`src/rtl/cp0_unit_if.sv`:
```
// M-stage <-> CP0 bundle: mtc0/mfc0 access, exception/interrupt inputs, and the Req/EPC results.
// The pipeline side uses the master modport; the coprocessor uses the slave modport.
interface cp0_unit_if;
  logic [4:0]  A1;
  logic [4:0]  A2;
  logic [31:0] DIn;
  logic        en;
  logic [31:0] PC_M;
  logic        BD_M;
  logic [4:0]  ExcCode_M;
  logic [5:0]  HWInt;
  logic        EXLClr;
  logic        Req;
  logic [31:0] EPC_out;
  logic [31:0] CP0Out;

  modport master (
    output A1, A2, DIn, en, PC_M, BD_M, ExcCode_M, HWInt, EXLClr,
    input  Req, EPC_out, CP0Out
  );

  modport slave (
    input  A1, A2, DIn, en, PC_M, BD_M, ExcCode_M, HWInt, EXLClr,
    output Req, EPC_out, CP0Out
  );
endinterface

```
`src/rtl/cp0_unit.sv`:
```
// Coprocessor 0: SR/Cause/EPC/PRId, exception and interrupt entry, mtc0/mfc0, eret EXL clear.
// Req, EPC_out and CP0Out are combinational; state updates take one edge; no backpressure.
module cp0_unit #(
  parameter logic [31:0] PRID     = 32'h2023_0007,
  parameter logic [5:0]  IM_RESET = 6'b000000
) (
  input logic        clk,
  input logic        reset,
  cp0_unit_if.slave  bus
);

  localparam logic [4:0] REG_SR    = 5'd12;
  localparam logic [4:0] REG_CAUSE = 5'd13;
  localparam logic [4:0] REG_EPC   = 5'd14;
  localparam logic [4:0] REG_PRID  = 5'd15;

  logic [5:0]  im;
  logic        exl;
  logic        ie;
  logic        bd;
  logic [5:0]  ip;
  logic [4:0]  exc_code;
  logic [31:0] epc;

  logic        int_req;
  logic        exc_req;
  logic        req;
  logic        wr_sr;
  logic        wr_epc;
  logic [31:0] sr_word;
  logic [31:0] cause_word;

  always_comb begin
    int_req = (|(bus.HWInt & im)) & ie & ~exl;
    exc_req = (bus.ExcCode_M != 5'd0) & ~exl;
    req     = (int_req | exc_req) & ~reset;
    wr_sr   = bus.en & (bus.A2 == REG_SR);
    wr_epc  = bus.en & (bus.A2 == REG_EPC);
  end

  always_ff @(posedge clk) begin
    if (reset) begin
      im       <= IM_RESET;
      exl      <= 1'b0;
      ie       <= 1'b0;
      bd       <= 1'b0;
      ip       <= 6'd0;
      exc_code <= 5'd0;
      epc      <= 32'd0;
    end else begin
      ip <= bus.HWInt;
      if (req) begin
        exl      <= 1'b1;
        bd       <= bus.BD_M;
        // An interrupt outranks a simultaneous exception.
        exc_code <= int_req ? 5'd0 : bus.ExcCode_M;
        epc      <= bus.BD_M ? (bus.PC_M - 32'd4) : bus.PC_M;
      end else begin
        if (wr_sr) begin
          im  <= bus.DIn[15:10];
          exl <= bus.DIn[1];
          ie  <= bus.DIn[0];
        end
        if (wr_epc) begin
          epc <= bus.DIn;
        end
        // eret wins over an mtc0 SR write landing on the same edge.
        if (bus.EXLClr) begin
          exl <= 1'b0;
        end
      end
    end
  end

  always_comb begin
    sr_word    = {16'd0, im, 8'd0, exl, ie};
    cause_word = {bd, 15'd0, ip, 3'd0, exc_code, 2'd0};
  end

  always_comb begin
    bus.Req     = req;
    // Forward an in-flight mtc0 EPC so an immediately following eret sees it.
    bus.EPC_out = (wr_epc && !req) ? bus.DIn : epc;
    case (bus.A1)
      REG_SR:    bus.CP0Out = sr_word;
      REG_CAUSE: bus.CP0Out = cause_word;
      REG_EPC:   bus.CP0Out = epc;
      REG_PRID:  bus.CP0Out = PRID;
      default:   bus.CP0Out = 32'd0;
    endcase
  end

endmodule

```
`src/flat_wrapper.sv`:
```
// flat-port wrapper written by rule: the top's interface ports become plain ports
module cp0_unit_flat 
#(
  parameter logic [31:0] PRID     = 32'h2023_0007,
  parameter logic [5:0]  IM_RESET = 6'b000000
)
  (clk, reset, bus_A1, bus_A2, bus_DIn, bus_en, bus_PC_M, bus_BD_M, bus_ExcCode_M, bus_HWInt, bus_EXLClr, bus_Req, bus_EPC_out, bus_CP0Out);
  cp0_unit_if bus_i ();
  input logic clk;
  input logic reset;
  input wire logic [$bits(bus_i.A1)-1:0] bus_A1;
  input wire logic [$bits(bus_i.A2)-1:0] bus_A2;
  input wire logic [$bits(bus_i.DIn)-1:0] bus_DIn;
  input wire logic [$bits(bus_i.en)-1:0] bus_en;
  input wire logic [$bits(bus_i.PC_M)-1:0] bus_PC_M;
  input wire logic [$bits(bus_i.BD_M)-1:0] bus_BD_M;
  input wire logic [$bits(bus_i.ExcCode_M)-1:0] bus_ExcCode_M;
  input wire logic [$bits(bus_i.HWInt)-1:0] bus_HWInt;
  input wire logic [$bits(bus_i.EXLClr)-1:0] bus_EXLClr;
  output wire logic [$bits(bus_i.Req)-1:0] bus_Req;
  output wire logic [$bits(bus_i.EPC_out)-1:0] bus_EPC_out;
  output wire logic [$bits(bus_i.CP0Out)-1:0] bus_CP0Out;
  assign bus_i.A1 = bus_A1;
  assign bus_i.A2 = bus_A2;
  assign bus_i.DIn = bus_DIn;
  assign bus_i.en = bus_en;
  assign bus_i.PC_M = bus_PC_M;
  assign bus_i.BD_M = bus_BD_M;
  assign bus_i.ExcCode_M = bus_ExcCode_M;
  assign bus_i.HWInt = bus_HWInt;
  assign bus_i.EXLClr = bus_EXLClr;
  assign bus_Req = bus_i.Req;
  assign bus_EPC_out = bus_i.EPC_out;
  assign bus_CP0Out = bus_i.CP0Out;
  cp0_unit #(.PRID(PRID), .IM_RESET(IM_RESET)) u_core (.clk(clk), .reset(reset), .bus(bus_i));
endmodule
```
`config.mk`:
```
export PLATFORM = asap7
export DESIGN_NAME = cp0_unit_flat
export DESIGN_NICKNAME = d
export VERILOG_FILES = /design/src/rtl/cp0_unit_if.sv /design/src/rtl/cp0_unit.sv /design/src/flat_wrapper.sv
export SDC_FILE = /design/constraint.sdc
export NUM_CORES = 1
export LEC_CHECK = 0
export BUFFER_PORTS_ARGS = -buffer_cell BUFx4_ASAP7_75t_R
export CORE_ASPECT_RATIO = 0.7
export CORE_MARGIN = 1
export CORE_UTILIZATION = 47
export CORNER = BC
export DETAILED_ROUTE_END_ITERATION = 16
export PLACE_DENSITY = 0.83
export SYNTH_ARGS = -nofsm -noshare
export SYNTH_HDL_FRONTEND = slang
export SYNTH_SLANG_ARGS = --single-unit
```
`constraint.sdc`:
```
# times in ps, capacitances in fF
create_clock -name clk -period 455 [get_ports clk]
set_input_delay 136.5 -clock clk [delete_from_list [all_inputs] [get_ports clk]]
set_output_delay 136.5 -clock clk [all_outputs]
set_load 2 [all_outputs]
```
==> metrics.md, run 1 <==
| Metric | Value |
|---|---|
| Most common cell after layout, fill and taps aside | BUFx4 |
| Worst IR Drop VDD | 0.001997 V |
| Drt total wl | 1547 µm |
| Seq/Total Area, Yosys | 27.12% |
| DPL Wire Length | 1199 µm |
| Share of post-route cells with drive strength above 1 | 48.92% |
| Setup slack, reg-to-reg | 231 ps |
| WL/cell | 2.319 µm |
| Synth area leader | DFFHQNx1 |
| Worst r2r src | u_core.exl$_SDFFE_PP0P_ |
| TritonCTS clock tree | built |
| Total power | 450.2 µW |
| Hold crit path type | reg -> reg |
| Setup tns final | 0 ps |
| FF+latch area | 15.16 µm² |
| Worst setup path class | in -> out |
| Fin crit period | 452.6 ps |
| Iteration count of the initial detailed-routing pass | 3 |
| PD cells | 5894 mW/mm² |
| Yosys reg bits | 52 |
| Worst R2R Path Depth | 6 |
| FF-to-FF End | u_core.epc[23]$_SDFFE_PP0P_ |
| Clock sink count | 52 |
| Synthesized net count | 536 |
| Root Buffer | BUFx4 |
| Worst skew pair latency | 44 ps |
| YS warnings | 1 |
| Worst hold start | u_core.epc[10]$_SDFFE_PP0P_ |
| Largest net degree at the start of global routing | 47 |
| Initial drt markers | 112 |
| Relative slew slack | 70.24% |
| Most frequent cells in the layout | 139 x BUFx4, 52 x NAND2x1, 52 x DFFHQNx1 |
| Cts hold-fix bufs | 0 |
| Max clock buf depth | 2 |
| Core Rows | 33 |
| Area of the multi-input gates | 38.14 µm² |
| Total gr overflow | 0 |
| I/O Buffers | 154 |
| CP required | 319 ps |
| FMAX | 2209 MHz |
| Worst EP arrival | 316 ps |
| Crit path max fanout | 7 |
| Min-Delay Path Depth | 2 |
| Count of nets after finishing | 690 |
| Top cells by area, synth | DFFHQNx1 27%, NAND2x1 9.9%, OA211x2 7.9% |
| Die height | 11.13 µm |
| GR Util All Layers | 11.22% |
| Worst Setup End Kind | output pin |
| DR DRC count | 0 |
| Io pins | 155 |
| Synth Area per Inst | 0.1254 µm² |
| Final setup vio count | 0 |
| TritonCTS Buffers | 5 |
| Die area | 167.3 µm² |
| Final RePlAce weighted congestion | 0.5637 |
| Fin crit share | 99.47% |
| Max-cap viol count | 0 |
| Hold Path End | u_core.epc[10]$_SDFFE_PP0P_ |
| Pleak | 0.05190 µW |
| Critical path launch point type | input port |
| DR vias/cell | 7.538 |
| Clock input transition at the sequential cells of the worst setup and hold paths | 22 ps |
| Slew @ Worst Pin | 95.23 ps |
| Via count | 5028 |
| Vias in the first global route | 4749 |
| RSZ-0062 raised after global routing | yes |
| Number of library cell types mapped by synthesis | 30 |
| Slew Limit Fails | 0 |
| First-pass GRT wire length | 2392 µm |
| Fill cells | 594 |
| Status | complete, no violations |
| Gate Count Post-Synth | 446 |
| CTS H-Tree Depth | 2 |
| Synth top area share | 27.12% |
| Antenna cells | 0 |
| Setup Skew | 2.186 ps |
| DIE WIDTH | 15.04 µm |
| Starting Density | 48.42% |
| Area grow syn2layout | 36.61% |
| Core ar. | 115.5 µm² |
| Post-Syn Area | 55.91 µm² |
| Final hold violation count | 0 |
| Antenna Violating Nets Remaining | 0 |
| Worst hold slack | 52.79 ps |
[layer usage]
| metal | routed length [µm] | vias up | global-route usage [%] | part of all wire, % |
|---|---|---|---|---|
| M2 | 564 | 2627 | 25.67 | 36 |
| M1 | - | 1896 | - | - |
| M4 | 200 | 101 | 4.419 | 13 |
| M7 | 0 | - | 0 | 0 |
| M5 | 89 | 0 | 3.920 | 5.8 |
| M3 | 693 | 404 | 20.90 | 45 |
| M6 | 0 | 0 | 0 | 0 |
[synth_stat cells (all sizes together)]
library cell	number
OA31	1
XNOR2	10
OR4	6
OA211	38
NOR2	35
AOI21	7
AND2	12
DFFHQN	52
OAI22	11
NAND2	63
XOR2	13
AO22	4
OA21	5
OAI21	32
AND5	1
INV	21
OA22	6
AOI211	21
BUF	31
AND3	11
OR2	11
AO21	22
AO32	2
OR3	24
OR5	6
AOI22	1
[timing repair]
item | 4_1_cts | 5_1_grt
setup endpoints to repair | 19 | 26
pin swaps | 4 | 6
gates resized for setup | 43 | 3
gates cloned | 2 | 0
setup buffers | 2 | 2
[through the flow]
stage / utilization, % / cells / worst slack (ps) / cell area (µm²)
after CTS: 65.93 / 665 / 0.7641 / 76.14
after floorplan: - / 446 / 16.37 / 55.91
after global placement: 63.45 / 653 / -2.022 / 73.26
after global routing: 66.15 / 667 / -0.9214 / 76.38
final: 66.15 / 667 / 2.407 / 76.38
after detailed placement: 63.45 / 653 / -3.532 / 73.26
[worst max-delay path, cell delays in order]
cell and delay (ps):
BUFx6f 9, OR5x1 39, AND3x1 17, OR2x2 17
AOI21x1 22, BUFx6f 24, BUFx12f 18, NAND2x2 7
OAI21x1 6, BUFx4f 16
[worst max-delay path by stage]
stage | start | endpoint | slack, ps | depth (start not counted)
floorplan | reset | bus_EPC_out[11] | 16 | 9
global placement | bus_ExcCode_M[4] | bus_EPC_out[31] | -2 | 10
detailed placement | bus_ExcCode_M[4] | bus_EPC_out[31] | -4 | 10
CTS | bus_ExcCode_M[3] | bus_EPC_out[31] | 0.8 | 10
global route | bus_ExcCode_M[4] | bus_EPC_out[31] | -0.9 | 10
finish | bus_ExcCode_M[4] | bus_EPC_out[27] | 2 | 10
[final cells by class]
cell class / instances / share of cell area [%]
Clock buffer: 7 / 1.069
Clock inverter: 1 / 0.09544
Tap cell: 66 / 2.520
Inverter: 21 / 1.203
Multi-Input combinational cell: 342 / 49.93
Sequential cell: 52 / 19.85
Timing Repair Buffer: 178 / 25.33
[registers in the layout, indices dropped and copies added, names as in the netlist]
| name | cells |
|---|---|
| u_core.im | 6 |
| u_core.ie | 1 |
| u_core.exl | 1 |
| u_core.ip | 6 |
| u_core.bd | 1 |
| u_core.exc_code | 5 |
| u_core.epc | 32 |
[report_power, final]
group	switching, µW	leakage, µW	internal (µW)
logic	62.0	0.0429	82.6
registers	15.6	0.00835	187
clock network	58.1	0.000701	45.4
[cells by family after synthesis]
kind of cell / Yosys count / synth area share [%]
XOR/XNOR: 23 / 6.623
AO/OA/AOI/OAI: 150 / 33.46
buffers and inverters: 52 / 5.815
flip-flops: 52 / 27.12
AND/OR/NAND/NOR: 169 / 26.99
No activity file was read; power rests on OpenSTA's default activity.
==> run 2: changes to the inputs <==
==> constraint.sdc (replaced) <==
# times in ps, capacitances in fF
create_clock -name clk -period 560 [get_ports clk]
set_input_delay 168 -clock clk [delete_from_list [all_inputs] [get_ports clk]]
set_output_delay 168 -clock clk [all_outputs]
set_load 2 [all_outputs]
==> run 2 against run 1 <==
Power is 18% lower. Wire length is 3.9% lower. Sequential power is 19% lower. Largest power group unchanged. Register-to-register slack better by 55 ps. Clock power is 14% lower. Utilization is 2.6 points lower.
==> metrics.md, run 2 (same netlist as run 1, synthesis figures left out) <==
| Metric | Value |
|---|---|
| Worst r2r src | u_core.exl$_SDFFE_PP0P_ |
| WL M2 | 543 µm |
| Root Buffer | BUFx4 |
| Status | complete, no violations |
| Worst EP arrival | 363 ps |
| Max-cap viol count | 0 |
| First-pass GRT wire length | 2282 µm |
| Clock input transition at the sequential cells of the worst setup and hold paths | 23 ps |
| Count of nets after finishing | 678 |
| Slew @ Worst Pin | 175.0 ps |
| Worst setup path class | in -> out |
| Largest register by flop count | u_core.epc |
| Initial drt markers | 102 |
| Pleak | 0.04763 µW |
| Clock sink count | 52 |
| PD cells | 5011 mW/mm² |
| Share of post-route cells with drive strength above 1 | 46.01% |
| Drt total wl | 1486 µm |
| Most common cell after layout, fill and taps aside | BUFx4 |
| Largest register FFs | 32 |
| Vias in the first global route | 4611 |
| Min-Delay Path Depth | 2 |
| RSZ-0062 raised after global routing | no |
| CP peak stage delay | 41 ps |
| Final RePlAce weighted congestion | 0.5668 |
| I/O Buffers | 154 |
| Setup slack, reg-to-reg | 286 ps |
| GR Util All Layers | 10.65% |
| TritonCTS clock tree | built |
| CP Cell Sequence | BUFx4 -> OR5x1 -> AND3x1 -> OR2x2 -> AOI21x1 -> BUFx6f -> BUFx3 -> NAND2x1 -> OAI21x1 -> BUFx4 |
| Die area | 167.3 µm² |
| Via count | 4996 |
| Fin crit share | 94.86% |
| Worst skew pair latency | 45 ps |
| Routed M3 length | 663 µm |
| Fin crit period | 531.2 ps |
| Worst R2R Path Depth | 5 |
| FMAX | 1882 MHz |
| Core Rows | 33 |
| Bufs and invs on worst path | 4 |
| CTS H-Tree Depth | 2 |
| Slew Limit Fails | 0 |
| Most common cell on crit path | BUFx4 |
| Crit path max-delay cell type | OR5x1 |
| Max clock buf depth | 2 |
| Starting Density | 48.42% |
| Setup Skew | 2.397 ps |
| Int Power | 254.7 µW |
| Io pins | 155 |
| Final core occ | 63.52% |
| Relative slew slack | 45.30% |
| Antenna Violating Nets Remaining | 0 |
| Reg power frac | 44.6% |
| Worst IR Drop VDD | 0.001638 V |
| DR vias/cell | 7.627 |
| Clock share of power | 24.2% |
| M4 wire len | 193 µm |
| Largest regs | u_core.epc (32), u_core.im (6), u_core.ip (6) |
| Area grow syn2layout | 31.19% |
| Antenna cells | 0 |
| CP required | 392 ps |
| Final hold violation count | 0 |
| Critical path launch point | bus_ExcCode_M[4] |
| DR DRC count | 0 |
| Crit path max-delay family | buffers and inverters |
| Gate power share | 31.2% |
| Setup tns final | 0 ps |
| Iteration count of the initial detailed-routing pass | 4 |
| Critical path launch point type | input port |
| Die height | 11.13 µm |
| Post-CTS Resized | 0 |
| Worst hold start | u_core.epc[10]$_SDFFE_PP0P_ |
| Sw Share | 30.71% |
| WL/cell | 2.269 µm |
| Sw power | 112.9 µW |
| Largest net degree at the start of global routing | 51 |
| DPL Wire Length | 1192 µm |
| Final setup vio count | 0 |
| Highest Signal Layer | M5 |
| Cts hold-fix bufs | 0 |
| Hold Path End | u_core.epc[10]$_SDFFE_PP0P_ |
| Hold crit path type | reg -> reg |
| Core ar. | 115.5 µm² |
| Most frequent cells in the layout | 159 x BUFx4, 63 x NAND2x1, 52 x DFFHQNx1 |
| # Post-CTS Setup Buffers | 0 |
| TritonCTS Buffers | 5 |
| Crit path max fanout | 18 |
| Total gr overflow | 0 |
| DIE WIDTH | 15.04 µm |
| FF-to-FF End | u_core.epc[18]$_SDFFE_PP0P_ |
| Worst Setup End Kind | output pin |
run 2: cell types whose count changed in the layout (fill, tap and decap cells not counted):
cell | before | now
BUFx12f | 4 | 0
BUFx2 | 2 | 0
BUFx4 | 139 | 159
BUFx4f | 19 | 0
BUFx6f | 10 | 2
INVx3 | 1 | 0
INVx5 | 0 | 1
INVx6 | 0 | 1
NAND2x1 | 52 | 63
NAND2x2 | 11 | 0
run 2: through the flow:
step / cells / total power (µW) / cell area (µm²) / setup WS [ps] / hold WS [ps]
after floorplan: 446 / 231.1 / 55.91 / 58.37 / 47.71
after global routing: 655 / 376.3 / 73.35 / 24.29 / 54.26
after global placement: 647 / 282.3 / 72.39 / 31.30 / 50.80
final: 655 / 367.6 / 73.35 / 28.78 / 52.83
after CTS: 655 / 367.2 / 73.35 / 30.66 / 52.05
after detailed placement: 647 / 283.4 / 72.39 / 30.68 / 51.14
run 2: how the worst max path moves through the flow:
| stage | endpoint | cells past startpoint |
|---|---|---|
| final | bus_EPC_out[0] | 10 |
| after global routing | bus_EPC_out[0] | 10 |
| after CTS | bus_EPC_out[0] | 10 |
| after detailed placement | bus_EPC_out[0] | 10 |
| after global placement | bus_EPC_out[31] | 10 |
| after floorplan | bus_EPC_out[11] | 9 |
run 2: layout make-up:
type / count / area (µm²)
fill: 609 / 42.12
multi-input combinational: 342 / 37.50
timing repair buffer: 166 / 16.88
sequential: 52 / 15.16
tap: 66 / 1.925
inverter: 21 / 0.9185
clock buffer: 6 / 0.7436
clock inverter: 2 / 0.2187
run 2: power by group through the flow:
stage	sequential (µW)	clock (µW)	combinational [µW]
floorplan	167	0	64.3
global route	165	92.7	119
global placement	169	0	113
detailed placement	169	0	114
finish	164	89.1	115
CTS	164	88.7	115
run 2: worst register-to-register path: stages (launching register included):
cell and delay, ps:
DFFHQNx1 60, AND2x2 21, OA31x2 26, NOR2x1 67
OA211x2 76, AOI211x1 12
run 2: metal layers:
| metal | vias up | track usage, % |
|---|---|---|
| M5 | 0 | 3.794 |
| M2 | 2645 | 24.21 |
| M4 | 95 | 4.090 |
| M6 | 0 | 0 |
| M3 | 384 | 19.97 |
| M1 | 1872 | - |
| M7 | - | 0 |
==> run 3: changes to the inputs <==
--- a/config.mk
+++ b/config.mk
@@ -12,6 +12,7 @@
 export CORNER = BC
 export DETAILED_ROUTE_END_ITERATION = 16
 export PLACE_DENSITY = 0.83
+export SLEW_MARGIN = 20
 export SYNTH_ARGS = -nofsm -noshare
 export SYNTH_HDL_FRONTEND = slang
 export SYNTH_SLANG_ARGS = --single-unit
==> constraint.sdc (replaced) <==
# times in ps, capacitances in fF
create_clock -name clk -period 650 [get_ports clk]
set_input_delay 195 -clock clk [delete_from_list [all_inputs] [get_ports clk]]
set_output_delay 195 -clock clk [all_outputs]
set_load 2 [all_outputs]
==> run 3 against run 2 <==
Register-to-register slack better by 89 ps. Clock power is 26% lower. Sequential power shrank 14%. Combinational power down 15%. Power is 17% lower.
==> metrics.md, run 3 (same netlist as run 1, synthesis figures left out) <==
| Metric | Value |
|---|---|
| Relative slew slack | 38.73% |
| Starting Density | 48.42% |
| Critical path launch point type | input port |
| Initial drt markers | 111 |
| Fin crit period | 601.1 ps |
| Vias in the first global route | 4586 |
| Max clock buf depth | 2 |
| Antenna Violating Nets Remaining | 0 |
| Count of nets after finishing | 673 |
| Setup Skew | 2.825 ps |
| Final RePlAce weighted congestion | 0.5867 |
| Post-route cell area | 72.67 µm² |
| Worst setup path class | in -> out |
| DPL Wire Length | 1149 µm |
| CP Cell Sequence | BUFx4 -> OR5x1 -> AND3x1 -> OR2x2 -> AOI21x1 -> BUFx6f -> NOR2x1 -> AO21x1 -> BUFx4 |
| PD cells | 4202 mW/mm² |
| DR vias/cell | 7.385 |
| First-pass GRT wire length | 2274 µm |
| RSZ-0062 raised after global routing | no |
| CP Depth | 9 |
| Most common cell after layout, fill and taps aside | BUFx4 |
| CTS H-Tree Depth | 2 |
| Io pins | 155 |
| Largest register by flop count | u_core.epc |
| Worst IR Drop VDD | 0.001312 V |
| Largest net degree at the start of global routing | 48 |
| Area grow syn2layout | 29.96% |
| Slew @ Worst Pin | 196.1 ps |
| Core ar. | 115.5 µm² |
| Max-cap viol count | 0 |
| Most frequent cells in the layout | 159 x BUFx4, 63 x NAND2x1, 52 x DFFHQNx1 |
| Drt total wl | 1436 µm |
| Crit path max-delay family | simple AND/OR/NAND/NOR gates |
| I/O Buffers | 154 |
| Largest register FFs | 32 |
| # Post-CTS Setup Buffers | 0 |
| Bufs and invs on worst path | 3 |
| Status | complete, no violations |
| Clock input transition at the sequential cells of the worst setup and hold paths | 23 ps |
| Worst Setup End Kind | output pin |
| Worst EP arrival | 406 ps |
| Placed insts | 642 |
| Total gr overflow | 0 |
| Root Buffer | BUFx4 |
| FMAX | 1664 MHz |
| Post-Layout Cell Count | 650 |
| CP peak stage delay | 42 ps |
| Worst R2R Path Depth | 5 |
| Hold crit path type | reg -> reg |
| WL/cell | 2.209 µm |
| GR Util All Layers | 10.50% |
| CP required | 455 ps |
| Fin crit share | 92.47% |
| Final hold violation count | 0 |
| Die area | 167.3 µm² |
| Most common cell on crit path | BUFx4 |
| Share of post-route cells with drive strength above 1 | 45.55% |
| Dpl cell area | 71.89 µm² |
| Setup tns final | 0 ps |
| Iteration count of the initial detailed-routing pass | 3 |
| Crit path max-delay cell type | OR5x1 |
| Final setup vio count | 0 |
| TritonCTS clock tree | built |
| Largest regs | u_core.epc (32), u_core.im (6), u_core.ip (6) |
| Clock sink count | 52 |
| Slew Limit Fails | 0 |
| DIE WIDTH | 15.04 µm |
| DR DRC count | 0 |
| Fill cells | 618 |
| Worst skew pair latency | 45 ps |
| Pleak | 0.04679 µW |
| Post-CTS Resized | 0 |
| Via count | 4800 |
| Crit path max fanout | 47 |
| Cts hold-fix bufs | 0 |
| Antenna cells | 0 |
| Core Rows | 33 |
| Min-Delay Path Depth | 2 |
| TritonCTS Buffers | 5 |
| Die height | 11.13 µm |
-- run 3: changes by cell type in the layout (fill, tap and decap cells not counted) --
cell    change
BUFx6f      -1
INVx3       +1
BUFx3       -4
BUFx2       +1
BUFx12      -1
INVx5       -1
-- run 3: path summary, 6_finish.rpt --
check / from / end / slack, ps
worst min-delay path: u_core.epc[10]$_SDFFE_PP0P_ / u_core.epc[10]$_SDFFE_PP0P_ / 54
worst max register to register: u_core.exl$_SDFFE_PP0P_ / u_core.epc[20]$_SDFFE_PP0P_ / 375
worst max-delay path: bus_ExcCode_M[4] / bus_EPC_out[16] / 49
worst min register to register: u_core.epc[10]$_SDFFE_PP0P_ / u_core.epc[10]$_SDFFE_PP0P_ / 54
-- run 3: worst reg2reg max path: stages, from the launching register on --
cell	delay, ps
DFFHQNx1	61
AND2x2	21
OA31x2	26
NOR2x1	67
OA211x2	77
AOI211x1	11
-- run 3: metrics by stage --
step | util, % | power, µW | hold WS, ps | setup WS (ps)
floorplan | - | 199.1 | 47.71 | 94.37
global placement | 62.26 | 242.9 | 49.99 | 63.28
detailed placement | 62.26 | 243.6 | 51.80 | 61.74
CTS | 62.93 | 305.0 | 52.57 | 60.60
global route | 62.93 | 313.0 | 54.03 | 44.12
finish | 62.93 | 305.3 | 53.85 | 48.94
-- run 3: metal layers --
layer	routed length [µm]	track usage (%)
M2	548	24.88
M3	619	18.73
M4	176	4.020
M5	91	3.894
M6	0	0
M7	0	0
-- run 3: final cells by class --
| cell class | count | area (µm²) | share of cell area [%] |
|---|---|---|---|
| sequential | 52 | 15.16 | 20.87 |
| inverter | 21 | 0.9185 | 1.264 |
| multi-input combinational | 342 | 37.50 | 51.61 |
| tap | 66 | 1.925 | 2.648 |
| clock buffer | 6 | 0.5832 | 0.8026 |
| clock inverter | 2 | 0.1895 | 0.2608 |
| timing repair buffer | 161 | 16.39 | 22.55 |
-- run 3: where the power goes --
part / switching (µW) / internal, µW / leakage (µW)
clock: 43.0 / 23.0 / 0.000571
sequential: 10.6 / 131 / 0.00835
combinational: 41.4 / 56.7 / 0.0379
total: 95.1 / 210 / 0.0468
